==> src/rtl/my_pipe_pkg.sv <==
// rtl/my_pipe_pkg.sv - shared helpers for the elastic pipeline register
package my_pipe_pkg;

  // Width of an occupancy counter able to hold 0..depth inclusive.
  function automatic int cnt_width(input int depth);
    return (depth < 1) ? 1 : $clog2(depth + 1);
  endfunction

endpackage

==> src/rtl/my_pipe_stage.sv <==
// rtl/my_pipe_stage.sv - one valid+data register of the elastic pipeline
module my_pipe_stage #(
  parameter int               WIDTH   = 8,
  parameter logic [WIDTH-1:0] RST_VAL = '0
) (
  input  logic             clk_i,
  input  logic             rst_ni,
  input  logic             clr_i,
  input  logic             en_i,
  input  logic             src_valid_i,
  input  logic [WIDTH-1:0] src_data_i,
  output logic             valid_o,
  output logic [WIDTH-1:0] data_o
);

  logic             valid_q, valid_d;
  logic [WIDTH-1:0] data_q,  data_d;

  // Next state: clear drops the valid bit only; data moves only with a valid source.
  always_comb begin
    valid_d = valid_q;
    data_d  = data_q;
    if (clr_i) begin
      valid_d = 1'b0;
    end else if (en_i) begin
      valid_d = src_valid_i;
      if (src_valid_i) begin
        data_d = src_data_i;
      end
    end
  end

  // Stage register with asynchronous active-low reset.
  always_ff @(posedge clk_i or negedge rst_ni) begin
    if (!rst_ni) begin
      valid_q <= 1'b0;
      data_q  <= RST_VAL;
    end else begin
      valid_q <= valid_d;
      data_q  <= data_d;
    end
  end

  assign valid_o = valid_q;
  assign data_o  = data_q;

endmodule

==> src/rtl/my_pipe.sv <==
// rtl/my_pipe.sv - DEPTH-stage elastic pipeline register with flush and occupancy
module my_pipe
  import my_pipe_pkg::*;
#(
  parameter  int               WIDTH   = 8,
  parameter  int               DEPTH   = 4,
  parameter  logic [WIDTH-1:0] RST_VAL = '0,
  localparam int               CW      = cnt_width(DEPTH)
) (
  input  logic             clk,
  input  logic             rst,
  input  logic             in_valid,
  input  logic [WIDTH-1:0] in_data,
  output logic             in_ready,
  output logic             out_valid,
  output logic [WIDTH-1:0] out_data,
  input  logic             out_ready,
  input  logic             flush,
  output logic [CW-1:0]    count
);

  typedef struct packed {
    logic             valid;
    logic [WIDTH-1:0] data;
  } stage_t;

  stage_t         stg [DEPTH];
  logic [DEPTH:0] en;
  logic           in_accept;

  // Ready chain: a stage may advance if it is empty or everything ahead advances.
  always_comb begin
    en        = '0;
    en[DEPTH] = out_ready & ~flush;
    for (int i = DEPTH - 1; i >= 0; i--) begin
      en[i] = ~stg[i].valid | en[i+1];
    end
  end

  assign in_ready  = en[0] & ~flush;
  assign in_accept = in_valid & in_ready;

  for (genvar i = 0; i < DEPTH; i++) begin : g_stage
    logic             src_valid;
    logic [WIDTH-1:0] src_data;
    logic             sv;
    logic [WIDTH-1:0] sd;

    if (i == 0) begin : g_head
      assign src_valid = in_accept;
      assign src_data  = in_data;
    end else begin : g_body
      assign src_valid = stg[i-1].valid;
      assign src_data  = stg[i-1].data;
    end

    my_pipe_stage #(
      .WIDTH  (WIDTH),
      .RST_VAL(RST_VAL)
    ) u_stage (
      .clk_i      (clk),
      .rst_ni     (rst),
      .clr_i      (flush),
      .en_i       (en[i]),
      .src_valid_i(src_valid),
      .src_data_i (src_data),
      .valid_o    (sv),
      .data_o     (sd)
    );

    assign stg[i] = {sv, sd};
  end

  assign out_valid = stg[DEPTH-1].valid & ~flush;
  assign out_data  = stg[DEPTH-1].data;

  // Occupancy is the number of set valid bits.
  always_comb begin
    count = '0;
    for (int i = 0; i < DEPTH; i++) begin
      count = count + CW'(stg[i].valid);
    end
  end

endmodule

==> config.mk <==
export PLATFORM = asap7
export DESIGN_NAME = my_pipe
export DESIGN_NICKNAME = d
export VERILOG_FILES = /design/src/rtl/my_pipe_pkg.sv /design/src/rtl/my_pipe_stage.sv /design/src/rtl/my_pipe.sv
export SDC_FILE = /design/constraint.sdc
export NUM_CORES = 1
export LEC_CHECK = 0
export BUFFER_PORTS_ARGS = -buffer_cell BUFx2_ASAP7_75t_R
export CAP_MARGIN = 20
export CORE_MARGIN = 0.5
export CORE_UTILIZATION = 57
export CORNER = TC
export DETAILED_ROUTE_END_ITERATION = 8
export PLACE_DENSITY = 0.89
export SYNTH_ARGS = -nofsm -noshare
export SYNTH_HDL_FRONTEND = slang
export SYNTH_SLANG_ARGS = --single-unit
==> constraint.sdc <==
# times in ps, capacitances in fF
create_clock -name clk -period 250 [get_ports clk]
set_input_delay 25 -clock clk [delete_from_list [all_inputs] [get_ports clk]]
set_output_delay 25 -clock clk [all_outputs]
set_load 1 [all_outputs]
# Word level (Yosys, flattened, before mapping)

Index checks and enable logic that the tools add are counted.

Flip-flop bits (word level): 36
Latch bits: 0
RAM bits: 0
Memory bits (read-only): 0
Bits of input ports: 13
Output and inout port bits: 13
Memories kept: 0

Add/sub/neg operators: 3
Multipliers: 0
Div/mod/pow operators: 0
Order comparisons: 0
Equality and inequality tests: 0
Shift-type cells: 0
Multiplexer cells: 8
Bitwise operators: 13
Reduce and logical (&&, ||, !) cells: 8

Operators by type and width:

| cell                                   | count |
|---|---|
| 3-bit AND reduction                    | 4 |
| 1-bit 2-to-1 mux                       | 8 |
| 2-bit nonzero test                     | 4 |
| 1-bit NOT                              | 5 |
| 1-bit AND                              | 4 |
| 1-bit OR                               | 4 |
| 2-bit by 1-bit adder with 3-bit output | 1 |
| 3-bit by 1-bit adder with 3-bit output | 1 |
| 1-bit by 1-bit adder with 2-bit output | 1 |

# Longest topological paths before layout

Gate-level depths: netlist of run 1.

Word-level depth: 10
Depth in mapped cells: 5

# Cells and area by module

A second synthesis of run 1 with hierarchy kept.

Cells, all modules: 191
Area total of the unflattened synthesis: 27.323 um^2

By module, submodules not included:

| module        | times used | cells an instance | area an instance (um^2) | sequential area each (um^2) |
|---|---|---|---|---|
| my_pipe_stage | 4          | 43                | 6.284                   | 3.412 |
| my_pipe       | 1          | 19                | 2.187                   | 0.000 |

# Worst setup path before layout of run 1

Ideal clock, no wire load.

Path kind: reg2out
Start: register g_stage[1].u_stage.valid_q
End: output count[1]
Arrival: 229.0 ps
Setup slack: -4.0 ps
Cell stages (with the launch flop): 6
Path buffers: 0
Cells stage by stage: DFFASRHQNx1 INVx1 FAx1 OR3x1 INVx1 NOR2x1

Cells in the longest elaborated chain, start to end: 3

Ends and longest elaborated chain:

| what                                   | RTL line            | RTL |
|---|---|---|
| from (decl)                            | my_pipe_stage.sv:16 | `logic valid_q, valid_d;` |
| from (signal assigned)                 | my_pipe_stage.sv:39 | `valid_q <= valid_d;` |
| 1-bit by 1-bit adder with 2-bit output | my_pipe.sv:81       | `count = count + CW'(stg[i].valid);` |
| 2-bit by 1-bit adder with 3-bit output | my_pipe.sv:81       |  |
| 3-bit by 1-bit adder with 3-bit output | my_pipe.sv:81       |  |
| to (decl)                              | my_pipe.sv:19       | `output logic [CW-1:0] count` |

Every way passes these cells.

# Final worst setup path of run 1

Start: register g_stage[0].u_stage.valid_q
End: output count[1]

Cells in the longest elaborated chain, start to end: 3

Ends and longest elaborated chain:

| what                                   | RTL line |
|---|---|
| from (decl)                            | my_pipe_stage.sv:16 |
| from (signal assigned)                 | my_pipe_stage.sv:39 |
| 1-bit by 1-bit adder with 2-bit output | my_pipe.sv:81 |
| 2-bit by 1-bit adder with 3-bit output | my_pipe.sv:81 |
| 3-bit by 1-bit adder with 3-bit output | my_pipe.sv:81 |

Every way passes these cells.

==> flow_metrics.env, run 1 <==
export IMPL_status="finished, violations left"
export IMPL_violations="setup timing"
export IMPL_core_area_um2=42.0
export IMPL_hold_viol=0
export IMPL_max_clock_path_buffers=2
export IMPL_slew_viol_final=0
export IMPL_gp_congestion=0.483
export IMPL_synth_top_cell_by_area="DFFASRHQNx1"
export IMPL_setup_ws_ps=-46.4
export IMPL_max_stage_delay_ps=66
export IMPL_netlist_area_leader_share_pct=55.9
export IMPL_grt_pass1_vias=1407
export IMPL_yosys_warnings=1
export IMPL_io_pins=26
export IMPL_path_class="flop to output port"
export IMPL_syn_avg_cell_area_um2=0.160
export IMPL_cts_max_level=2
export IMPL_period_needed_ps=296
export IMPL_initialDrtViolationCount=34
export IMPL_critPathCaptureType="output port"
export IMPL_max_freq_mhz=3370
export IMPL_final_nets=237
export IMPL_postSynthCellCount=152
export IMPL_hold_class="primary input to flop"
export IMPL_diodes=0
export IMPL_worstPathCellList="INVx1 > FAx1 > BUFx3 > OA21x2 > NOR2x1 > BUFx3"
export IMPL_n_fill_cell=224
export IMPL_final_setup_viol_count=4
export IMPL_grt_max_degree=37
export IMPL_ant_nets=0
export IMPL_dr_pass1_iters=3
export IMPL_worst_path_max_fanout=2
export IMPL_grt_total_usage_pct=8.04
export IMPL_slew_headroom_pct=52.3
export IMPL_placed_cells_incl_taps=259
export IMPL_arrival_ps=271
export IMPL_rows=24
export IMPL_yosysSeqAreaShare_pct=55.9
export IMPL_floorplan_initialDensity_pct=58.1
export IMPL_syn_to_final_growth_pct=24.5
export IMPL_synth_seq_cells=36
export IMPL_maxCapViolations=0
export IMPL_place_hpwl_um=253
export IMPL_crit_top_cell="BUFx3"
export IMPL_grt_pass1_wl_um=579
export IMPL_stdcell_count=272
export IMPL_viasPerCell=5.50
export IMPL_post_route_drc_count=0
export IMPL_setup_tns_ps=-161
export IMPL_layout_common_cells="DFFASRHQNx1, TIEHIx1, BUFx2"
export IMPL_die_y_um=7.54
export IMPL_vias=1497
export IMPL_fin_area_um2=30.4
export IMPL_ir_worst_vdd_mv=3.41
export IMPL_port_buffer_count=25
export IMPL_cp_required_ps=225
export IMPL_cts_buffers=5
export IMPL_worst_pin_slew_ps=153
export IMPL_cts_sinks=36
export IMPL_drive_above_1_share_pct=26.8
export IMPL_fin_crit_sh_pct=119
export IMPL_finalPower_mw=0.382
export IMPL_routed_wl_um=328
export IMPL_insertion_delay_ps=51
export IMPL_synth_top_cells_by_area="DFFASRHQNx1, AOI21x1, AND3x1, INVx1, AND4x1"
export IMPL_p_per_area_nw_per_um2=12600
export IMPL_reg2reg_slack_ps=7
export IMPL_cp_slowest_cell="DFFASRHQNx1"
export IMPL_dieArea_um2=56.9
export IMPL_root_buffer="BUFx2"
export IMPL_worst_clock_skew_ps=4.32
export IMPL_die_w_um=7.54
export IMPL_dpl_instance_area_um2=29.0
export IMPL_gr_total_overflow=0
export IMPL_syn_area_um2=24.4
export IMPL_crit_path_start_kind="flop"
export IMPL_synth_cell_type_count=21
export IMPL_leakage_nw=20.8
export IMPL_wl_per_cell_um=1.21
export IMPL_cts_tree="done"
export IMPL_clk_pin_slew_worst_paths_ps=31
export IMPL_grt_setup_unrepaired="true"
[final timing paths]
kind,depth (start not counted),from,end
setup / recovery,6,g_stage[0].u_stage.valid_o$_DFFE_PN0P_,count[1]
min in group asynchronous,2,rst,g_stage[3].u_stage.data_o[2]$_DFFE_PN0P_
hold reg to reg,1,g_stage[1].u_stage.data_o[5]$_DFFE_PN0P_,g_stage[1].u_stage.data_o[5]$_DFFE_PN0P_
setup reg to reg,4,g_stage[2].u_stage.valid_o$_DFFE_PN0P_,g_stage[0].u_stage.data_o[3]$_DFFE_PN0P_
max in group asynchronous,2,rst,g_stage[2].u_stage.valid_o$_DFFE_PN0P_
hold / removal,3,in_data[1],g_stage[0].u_stage.data_o[1]$_DFFE_PN0P_
[cell usage after synthesis, drive strengths merged]
master,n
AND2,1
AND3,24
AND4,8
AO21,8
AOI21,28
BUF,7
DFFASRHQN,36
FA,1
INV,22
NAND2,3
NAND3,1
NOR2,5
OA21,1
OR2,1
OR3,2
OR4,1
OR5,1
TIEHI,1
XOR2,1
[power breakdown]
group | switching, mW | total (mW) | leakage, nW | internal, mW
clock | 0.0514 | 0.0929 | 0.716 | 0.0415
combinational | 0.0353 | 0.0730 | 13.4 | 0.0377
sequential | 0.0240 | 0.216 | 6.62 | 0.192
[worst max-delay path: cells and delay by family, from the launching register on]
family / cells / cell delay, ps
buffers and inverters: 3 / 66
DFF: 1 / 66
adders and majority gates: 1 / 55
and+or+nand+nor: 1 / 10
AOI/OAI and AO/OA: 1 / 24
[area by class of cell]
| class | count | area (µm²) | area share (%) |
|---|---|---|---|
| sequential | 36 | 13.6 | 44.9 |
| multi-input combinational | 86 | 9.13 | 30.1 |
| timing repair buffer | 36 | 2.96 | 9.75 |
| tie | 36 | 1.57 | 5.18 |
| tap | 48 | 1.40 | 4.61 |
| inverter | 22 | 0.977 | 3.22 |
| clock buffer | 8 | 0.685 | 2.26 |
[flip-flops by register name (all words and copies together) (netlist names)]
| register | count |
|---|---|
| g_stage.u_stage.data_o | 32 |
| g_stage.u_stage.valid_o | 4 |
[cell families (layout without fill, tap and decap cells)]
family                   Yosys count  in the layout  synth area share, %
AO/OA/AOI/OAI                     37             37                 17.2
XOR/XNOR                           1              1                0.658
adder cells (fa/ha/maj)            1              1                0.837
buffers and inverters             29             66                 6.69
flip-flops                        36             36                 55.9
other                              1             36                0.179
AND/OR/NAND/NOR                   47             47                 18.5
[timing repair]
item                                    4_1_cts  5_1_grt
endpoints found under the setup margin        4        5
pin swaps                                     4        3
hold endpoints to repair                     28        1
setup buffers                                 0        2
resized for setup                             6        3
hold buffers                                  2        1
[per-layer routing]
layer  wire length (µm)  up-vias  share of wire, %  global-route usage, %
M7                    0        -                 0                      0
M6                    0        0                 0                      0
M5                    7        0               2.1                   2.69
M4                   23       13               7.0                   3.52
M3                  178       62                54                   17.3
M2                  118      808                36                   15.8
M1                    -      614                 -                      -
[metrics by stage]
stage	hold WS [ps]	worst slack [ps]	util (%)
3_3_place_gp	54.5	15.1	69.1
3_5_place_dp	55.0	12.1	69.1
2_1_floorplan	3.84	-3.56	-
4_1_cts	2.62	-47.9	71.6
6_report	4.18	-46.4	72.3
5_1_grt	0.202	-61.6	72.3
Power figures use the tool's default switching activity.
==> run 2: changes to the inputs <==
- CORE_UTILIZATION: 57 -> 58
- SYNTH_HIERARCHICAL: not set -> 1
- SYNTH_MINIMUM_KEEP_SIZE: not set -> 0
==> flow_metrics.env, run 2 <==
export IMPL_p_per_area_nw_per_um2=10300
export IMPL_netlist_area_leader_share_pct=49.9
export IMPL_initialDrtViolationCount=32
export IMPL_status="finished, violations left"
export IMPL_slew_viol_final=0
export IMPL_worst_pin_slew_ps=152
export IMPL_cp_required_ps=225
export IMPL_leakage_nw=27.4
export IMPL_syn_area_um2=27.3
export IMPL_fin_crit_sh_pct=124
export IMPL_grt_pass1_vias=1738
export IMPL_routed_wl_um=442
export IMPL_grt_max_degree=37
export IMPL_insertion_delay_ps=52
export IMPL_die_y_um=7.86
export IMPL_core_area_um2=45.9
export IMPL_synth_cell_type_count=18
export IMPL_cts_max_level=2
export IMPL_p_comb_share_pct=24.7
export IMPL_grt_util_m3_pct=20.3
export IMPL_wl_per_cell_um=1.40
export IMPL_slew_headroom_pct=52.6
export IMPL_p_switching_mw=0.107
export IMPL_viasPerCell=5.90
export IMPL_rows=25
export IMPL_synth_top_cell_by_area="DFFASRHQNx1"
export IMPL_period_needed_ps=311
export IMPL_floorplan_initialDensity_pct=59.5
export IMPL_gp_congestion=0.501
export IMPL_port_buffer_count=25
export IMPL_switching_share_pct=30.6
export IMPL_syn_avg_cell_area_um2=0.143
export IMPL_vias=1863
export IMPL_p_clk_share_pct=28.0
export IMPL_cts_tree="done"
export IMPL_async_flop_share_pct=100
export IMPL_maxCapViolations=0
export IMPL_ys_flop_type="DFFASRHQNx1"
export IMPL_largest_reg_flops=32
export IMPL_hold_class="primary input to flop"
export IMPL_ir_worst_vdd_mv=2.32
export IMPL_dr_pass1_iters=3
export IMPL_worst_clock_skew_ps=5.02
export IMPL_setup_ws_ps=-60.5
export IMPL_gr_total_overflow=0
export IMPL_dieArea_um2=61.8
export IMPL_n_fill_cell=224
export IMPL_grt_setup_unrepaired="true"
export IMPL_root_buffer="BUFx2"
export IMPL_max_clock_path_buffers=2
export IMPL_cts_sinks=36
export IMPL_violations="setup timing"
export IMPL_diodes=0
export IMPL_synth_common_cells="INVx1, DFFASRHQNx1, AND4x2, AO21x2, NAND2x1"
export IMPL_intPower_mw=0.243
export IMPL_setup_tns_ps=-172
export IMPL_arrival_ps=286
export IMPL_final_setup_viol_count=12
export IMPL_grt_total_usage_pct=9.77
export IMPL_postSynthCellCount=191
export IMPL_grt_busiest_layer="M2"
export IMPL_final_nets=279
export IMPL_cts_buffers=5
export IMPL_drive_above_1_share_pct=54.1
export IMPL_m2_usage_pct=21.6
export IMPL_place_hpwl_um=324
export IMPL_syn_to_final_growth_pct=24.3
export IMPL_crit_path_start_kind="flop"
export IMPL_fin_util_pct=73.9
export IMPL_path_class="flop to output port"
export IMPL_critPathCaptureType="output port"
export IMPL_use_m4_pct=2.73
export IMPL_yosys_warnings=36
export IMPL_placed_cells_incl_taps=302
export IMPL_finalPower_mw=0.350
export IMPL_io_pins=26
export IMPL_ant_nets=0
export IMPL_stdcell_count=316
export IMPL_post_route_drc_count=0
export IMPL_max_freq_mhz=3220
export IMPL_grt_pass1_wl_um=730
export IMPL_seq_power_share_pct=47.3
export IMPL_worst_path_max_fanout=2
export IMPL_hold_viol=0
export IMPL_synth_top_cells_by_area="DFFASRHQNx1, AND4x2, AO21x2, INVx1, NAND2x1"
export IMPL_die_w_um=7.86
export IMPL_final_common_cell="INVx1"
export IMPL_synth_seq_cells=36
export IMPL_layout_common_cells="INVx1, DFFASRHQNx1, TIEHIx1"
export IMPL_clk_pin_slew_worst_paths_ps=33
export IMPL_yosysSeqAreaShare_pct=49.9
export IMPL_yosysMostFrequentCell="INVx1"
[run 2: cell types whose count changed in the layout (fill, tap and decap cells not counted), moves of 5 or more]
cell / before / now
AND3x1: 24 / 0
AND4x1: 8 / 0
AND4x2: 0 / 32
AO21x2: 8 / 32
AOI21x1: 28 / 0
BUFx3: 8 / 17
INVx1: 21 / 43
INVx3: 0 / 5
NAND2x1: 0 / 6
NOR2x1: 5 / 0
[run 2: power groups by stage]
stage | Combinational [mW] | Sequential [mW] | Clock [mW]
floorplan | 0.0653 | 0.169 | 0
global placement | 0.0827 | 0.169 | 0
detailed placement | 0.0838 | 0.170 | 0
CTS | 0.0858 | 0.166 | 0.0991
global route | 0.0910 | 0.167 | 0.104
finish | 0.0864 | 0.166 | 0.0981
[run 2: cell type report]
class | count | area (µm²) | area share [%]
Timing Repair Buffer | 43 | 3.67 | 10.8
Tap cell | 50 | 1.46 | 4.29
Inverter | 52 | 2.46 | 7.26
Clock buffer | 7 | 0.642 | 1.89
Clock inverter | 1 | 0.0729 | 0.215
Multi-Input combinational cell | 91 | 10.4 | 30.7
Sequential cell | 36 | 13.6 | 40.2
Tie cell | 36 | 1.57 | 4.64
[run 2: logic make-up (layout without fill, tap and decap cells)]
group	after synthesis	count (layout)	synth area share (%)
simple gates	51	51	21.5
fa+ha+maj	1	1	0.747
flops	36	36	49.9
xor+xnor	2	2	1.17
buf+inv	60	103	12.0
compound gates	37	37	14.0
other cells	4	36	0.640
[run 2: per-layer routing]
layer  wire length [µm]  vias to the layer above
M5                   13                        0
M4                   43                       23
M6                    0                        0
M3                  237                      101
M2                  148                     1009
M1                    -                      730
M7                    0                        -
[run 2: repair_timing]
item                                    CTS  global route
gates resized for setup                   9             3
pin swaps                                13            10
hold buffers                              1             0
setup buffers                             3             2
endpoints found under the hold margin    36             0
endpoints found under the setup margin    6            34
[run 2: path summary, 6_finish.rpt]
path	endpoint	slack, ps	depth (start not counted)	from
max in group asynchronous	g_stage[3].u_stage/data_o[7]$_DFFE_PN0P_	205	2	rst
min reg2reg	g_stage[0].u_stage/data_o[0]$_DFFE_PN0P_	70	2	g_stage[0].u_stage/data_o[0]$_DFFE_PN0P_
min in group asynchronous	g_stage[0].u_stage/data_o[1]$_DFFE_PN0P_	10	2	rst
max	count[1]	-61	6	g_stage[1].u_stage/valid_o$_DFFE_PN0P_
min	g_stage[0].u_stage/data_o[5]$_DFFE_PN0P_	3	3	in_data[5]
max reg2reg	g_stage[0].u_stage/data_o[1]$_DFFE_PN0P_	-7	8	g_stage[0].u_stage/valid_o$_DFFE_PN0P_
[run 2: worst max-delay path: stages, from the launching register on]
cell	delay [ps]
DFFASRHQNx1	65
INVx2	16
FAx1	57
INVx1	20
AND2x2	23
XNOR2x2	34
BUFx3	18
[run 2: stage by stage]
step           instance area, µm²  setup WS (ps)  hold WS [ps]
2_1_floorplan                28.8         -0.277          3.84
3_3_place_gp                 32.2           1.34          56.7
3_5_place_dp                 32.2          -7.60          56.7
4_1_cts                      33.5          -59.8          3.48
5_1_grt                      34.0          -69.6         0.815
6_report                     34.0          -60.5          3.39
==> run 3: changes to the inputs <==
- CORE_ASPECT_RATIO: not set -> 1.2
==> flow_metrics.env, run 3 (synthesis gave the netlist of run 2 again) <==
export IMPL_grt_total_usage_pct=10.6
export IMPL_max_clock_path_buffers=2
export IMPL_port_buffer_count=25
export IMPL_core_area_um2=45.3
export IMPL_cp_slowest_cell="DFFASRHQNx1"
export IMPL_initialDrtViolationCount=29
export IMPL_floorplan_initialDensity_pct=60.4
export IMPL_hold_viol=0
export IMPL_leakage_nw=27.0
export IMPL_gr_total_overflow=0
export IMPL_diodes=0
export IMPL_worst_pin_slew_ps=155
export IMPL_cts_tree="done"
export IMPL_final_nets=276
export IMPL_status="finished, violations left"
export IMPL_period_needed_ps=314
export IMPL_maxCapViolations=0
export IMPL_worst_clock_skew_ps=4.45
export IMPL_slew_viol_final=0
export IMPL_syn_to_final_growth_pct=23.6
export IMPL_slew_headroom_pct=51.7
export IMPL_max_stage_delay_ps=66
export IMPL_arrival_ps=289
export IMPL_worst_path_max_fanout=2
export IMPL_path_class="flop to output port"
export IMPL_ir_worst_vdd_mv=2.59
export IMPL_layout_common_cells="INVx1, DFFASRHQNx1, TIEHIx1"
export IMPL_clk_pin_slew_worst_paths_ps=32
export IMPL_cts_buffers=5
export IMPL_grt_setup_unrepaired="true"
export IMPL_wl_per_cell_um=1.51
export IMPL_vias=1891
export IMPL_final_setup_viol_count=20
export IMPL_crit_path_start_kind="flop"
export IMPL_insertion_delay_ps=51
export IMPL_critPathCaptureType="output port"
export IMPL_rows=27
export IMPL_fin_crit_sh_pct=126
export IMPL_cp_required_ps=225
export IMPL_dr_pass1_iters=2
export IMPL_grt_pass1_vias=1833
export IMPL_die_y_um=8.52
export IMPL_dieArea_um2=61.9
export IMPL_grt_pass1_wl_um=796
export IMPL_setup_ws_ps=-63.9
export IMPL_gp_congestion=0.516
export IMPL_io_pins=26
export IMPL_cts_max_level=2
export IMPL_place_hpwl_um=324
export IMPL_final_common_cell="INVx1"
export IMPL_drive_above_1_share_pct=53.2
export IMPL_p_per_area_nw_per_um2=10300
export IMPL_fin_area_um2=33.8
export IMPL_violations="setup timing"
export IMPL_critPathTopFamily="flip-flops"
export IMPL_cts_sinks=36
export IMPL_post_route_drc_count=0
export IMPL_setup_tns_ps=-217
export IMPL_routed_wl_um=478
export IMPL_viasPerCell=5.97
export IMPL_ant_nets=0
export IMPL_worstPathCellList="INVx2 > FAx1 > INVx1 > AND2x2 > XNOR2x2 > BUFx3"
export IMPL_grt_max_degree=37
export IMPL_dpl_instance_area_um2=32.2
export IMPL_worst_path_buf_inv=3
export IMPL_largest_reg_flops=32
export IMPL_max_freq_mhz=3190
export IMPL_die_w_um=7.27
export IMPL_fin_util_pct=74.6
export IMPL_root_buffer="BUFx2"
export IMPL_hold_class="primary input to flop"
[run 3: final cells by class]
class	instances	area (µm²)
well taps	54	1.57
fillers	233	11.5
repair buffers	40	3.47
inverters	52	2.46
flip-flops and latches	36	13.6
multi-input cells	91	10.4
tie cells	36	1.57
clock buffers	8	0.685
[run 3: repair_timing]
| action | 4_1_cts | 5_1_grt |
|---|---|---|
| gates resized for setup | 7 | 5 |
| setup endpoints to repair | 4 | 36 |
| endpoints found under the hold margin | 24 | 0 |
| hold buffers | 1 | 0 |
| gates cloned | 0 | 0 |
| setup buffers | 3 | 3 |
| pin swaps | 10 | 4 |
[run 3: worst paths after layout]
path / startpoint / end / slack [ps] / cells after the start
worst min register to register: g_stage[0].u_stage/data_o[0]$_DFFE_PN0P_ / g_stage[0].u_stage/data_o[0]$_DFFE_PN0P_ / 70 / 2
worst max-delay path: g_stage[0].u_stage/valid_o$_DFFE_PN0P_ / count[1] / -64 / 6
worst max register to register: g_stage[1].u_stage/valid_o$_DFFE_PN0P_ / g_stage[0].u_stage/data_o[6]$_DFFE_PN0P_ / -10 / 8
min in group asynchronous: rst / g_stage[3].u_stage/data_o[1]$_DFFE_PN0P_ / 11 / 2
max in group asynchronous: rst / g_stage[0].u_stage/data_o[7]$_DFFE_PN0P_ / 203 / 2
worst min-delay path: in_data[0] / g_stage[0].u_stage/data_o[0]$_DFFE_PN0P_ / 4 / 3
[run 3: power breakdown]
part	total (mW)	switching [mW]	internal (mW)
Combinational	0.0867	0.0444	0.0423
Clock	0.0939	0.0525	0.0415
Sequential	0.166	0.00787	0.158
[run 3: metrics by stage]
step | worst slack (ps) | hold WS (ps) | power, mW | cells
floorplan | -0.277 | 3.84 | 0.234 | 223
global placement | 2.60 | 57.4 | 0.251 | 304
detailed placement | -2.67 | 57.7 | 0.253 | 304
CTS | -58.7 | 4.11 | 0.345 | 316
global route | -70.3 | 1.84 | 0.357 | 317
finish | -63.9 | 4.50 | 0.346 | 317
[run 3: routing by layer]
layer / vias to the layer above / routed length (µm) / share of wire, % / track usage, %
M3: 112 / 279 / 58 / 25.1
M2: 1040 / 160 / 33 / 20.9
M1: 724 / - / - / -
M4: 15 / 30 / 6.3 / 2.60
M7: - / 0 / 0 / 0
M6: 0 / 0 / 0 / 0
M5: 0 / 7 / 1.5 / 2.44
[run 3: worst register-to-register path: cells and delay by family, from the launching register on]
family / cells / stage delay (ps)
flops: 1 / 63
compound gates: 1 / 17
simple gates: 4 / 106
buf+inv: 3 / 57
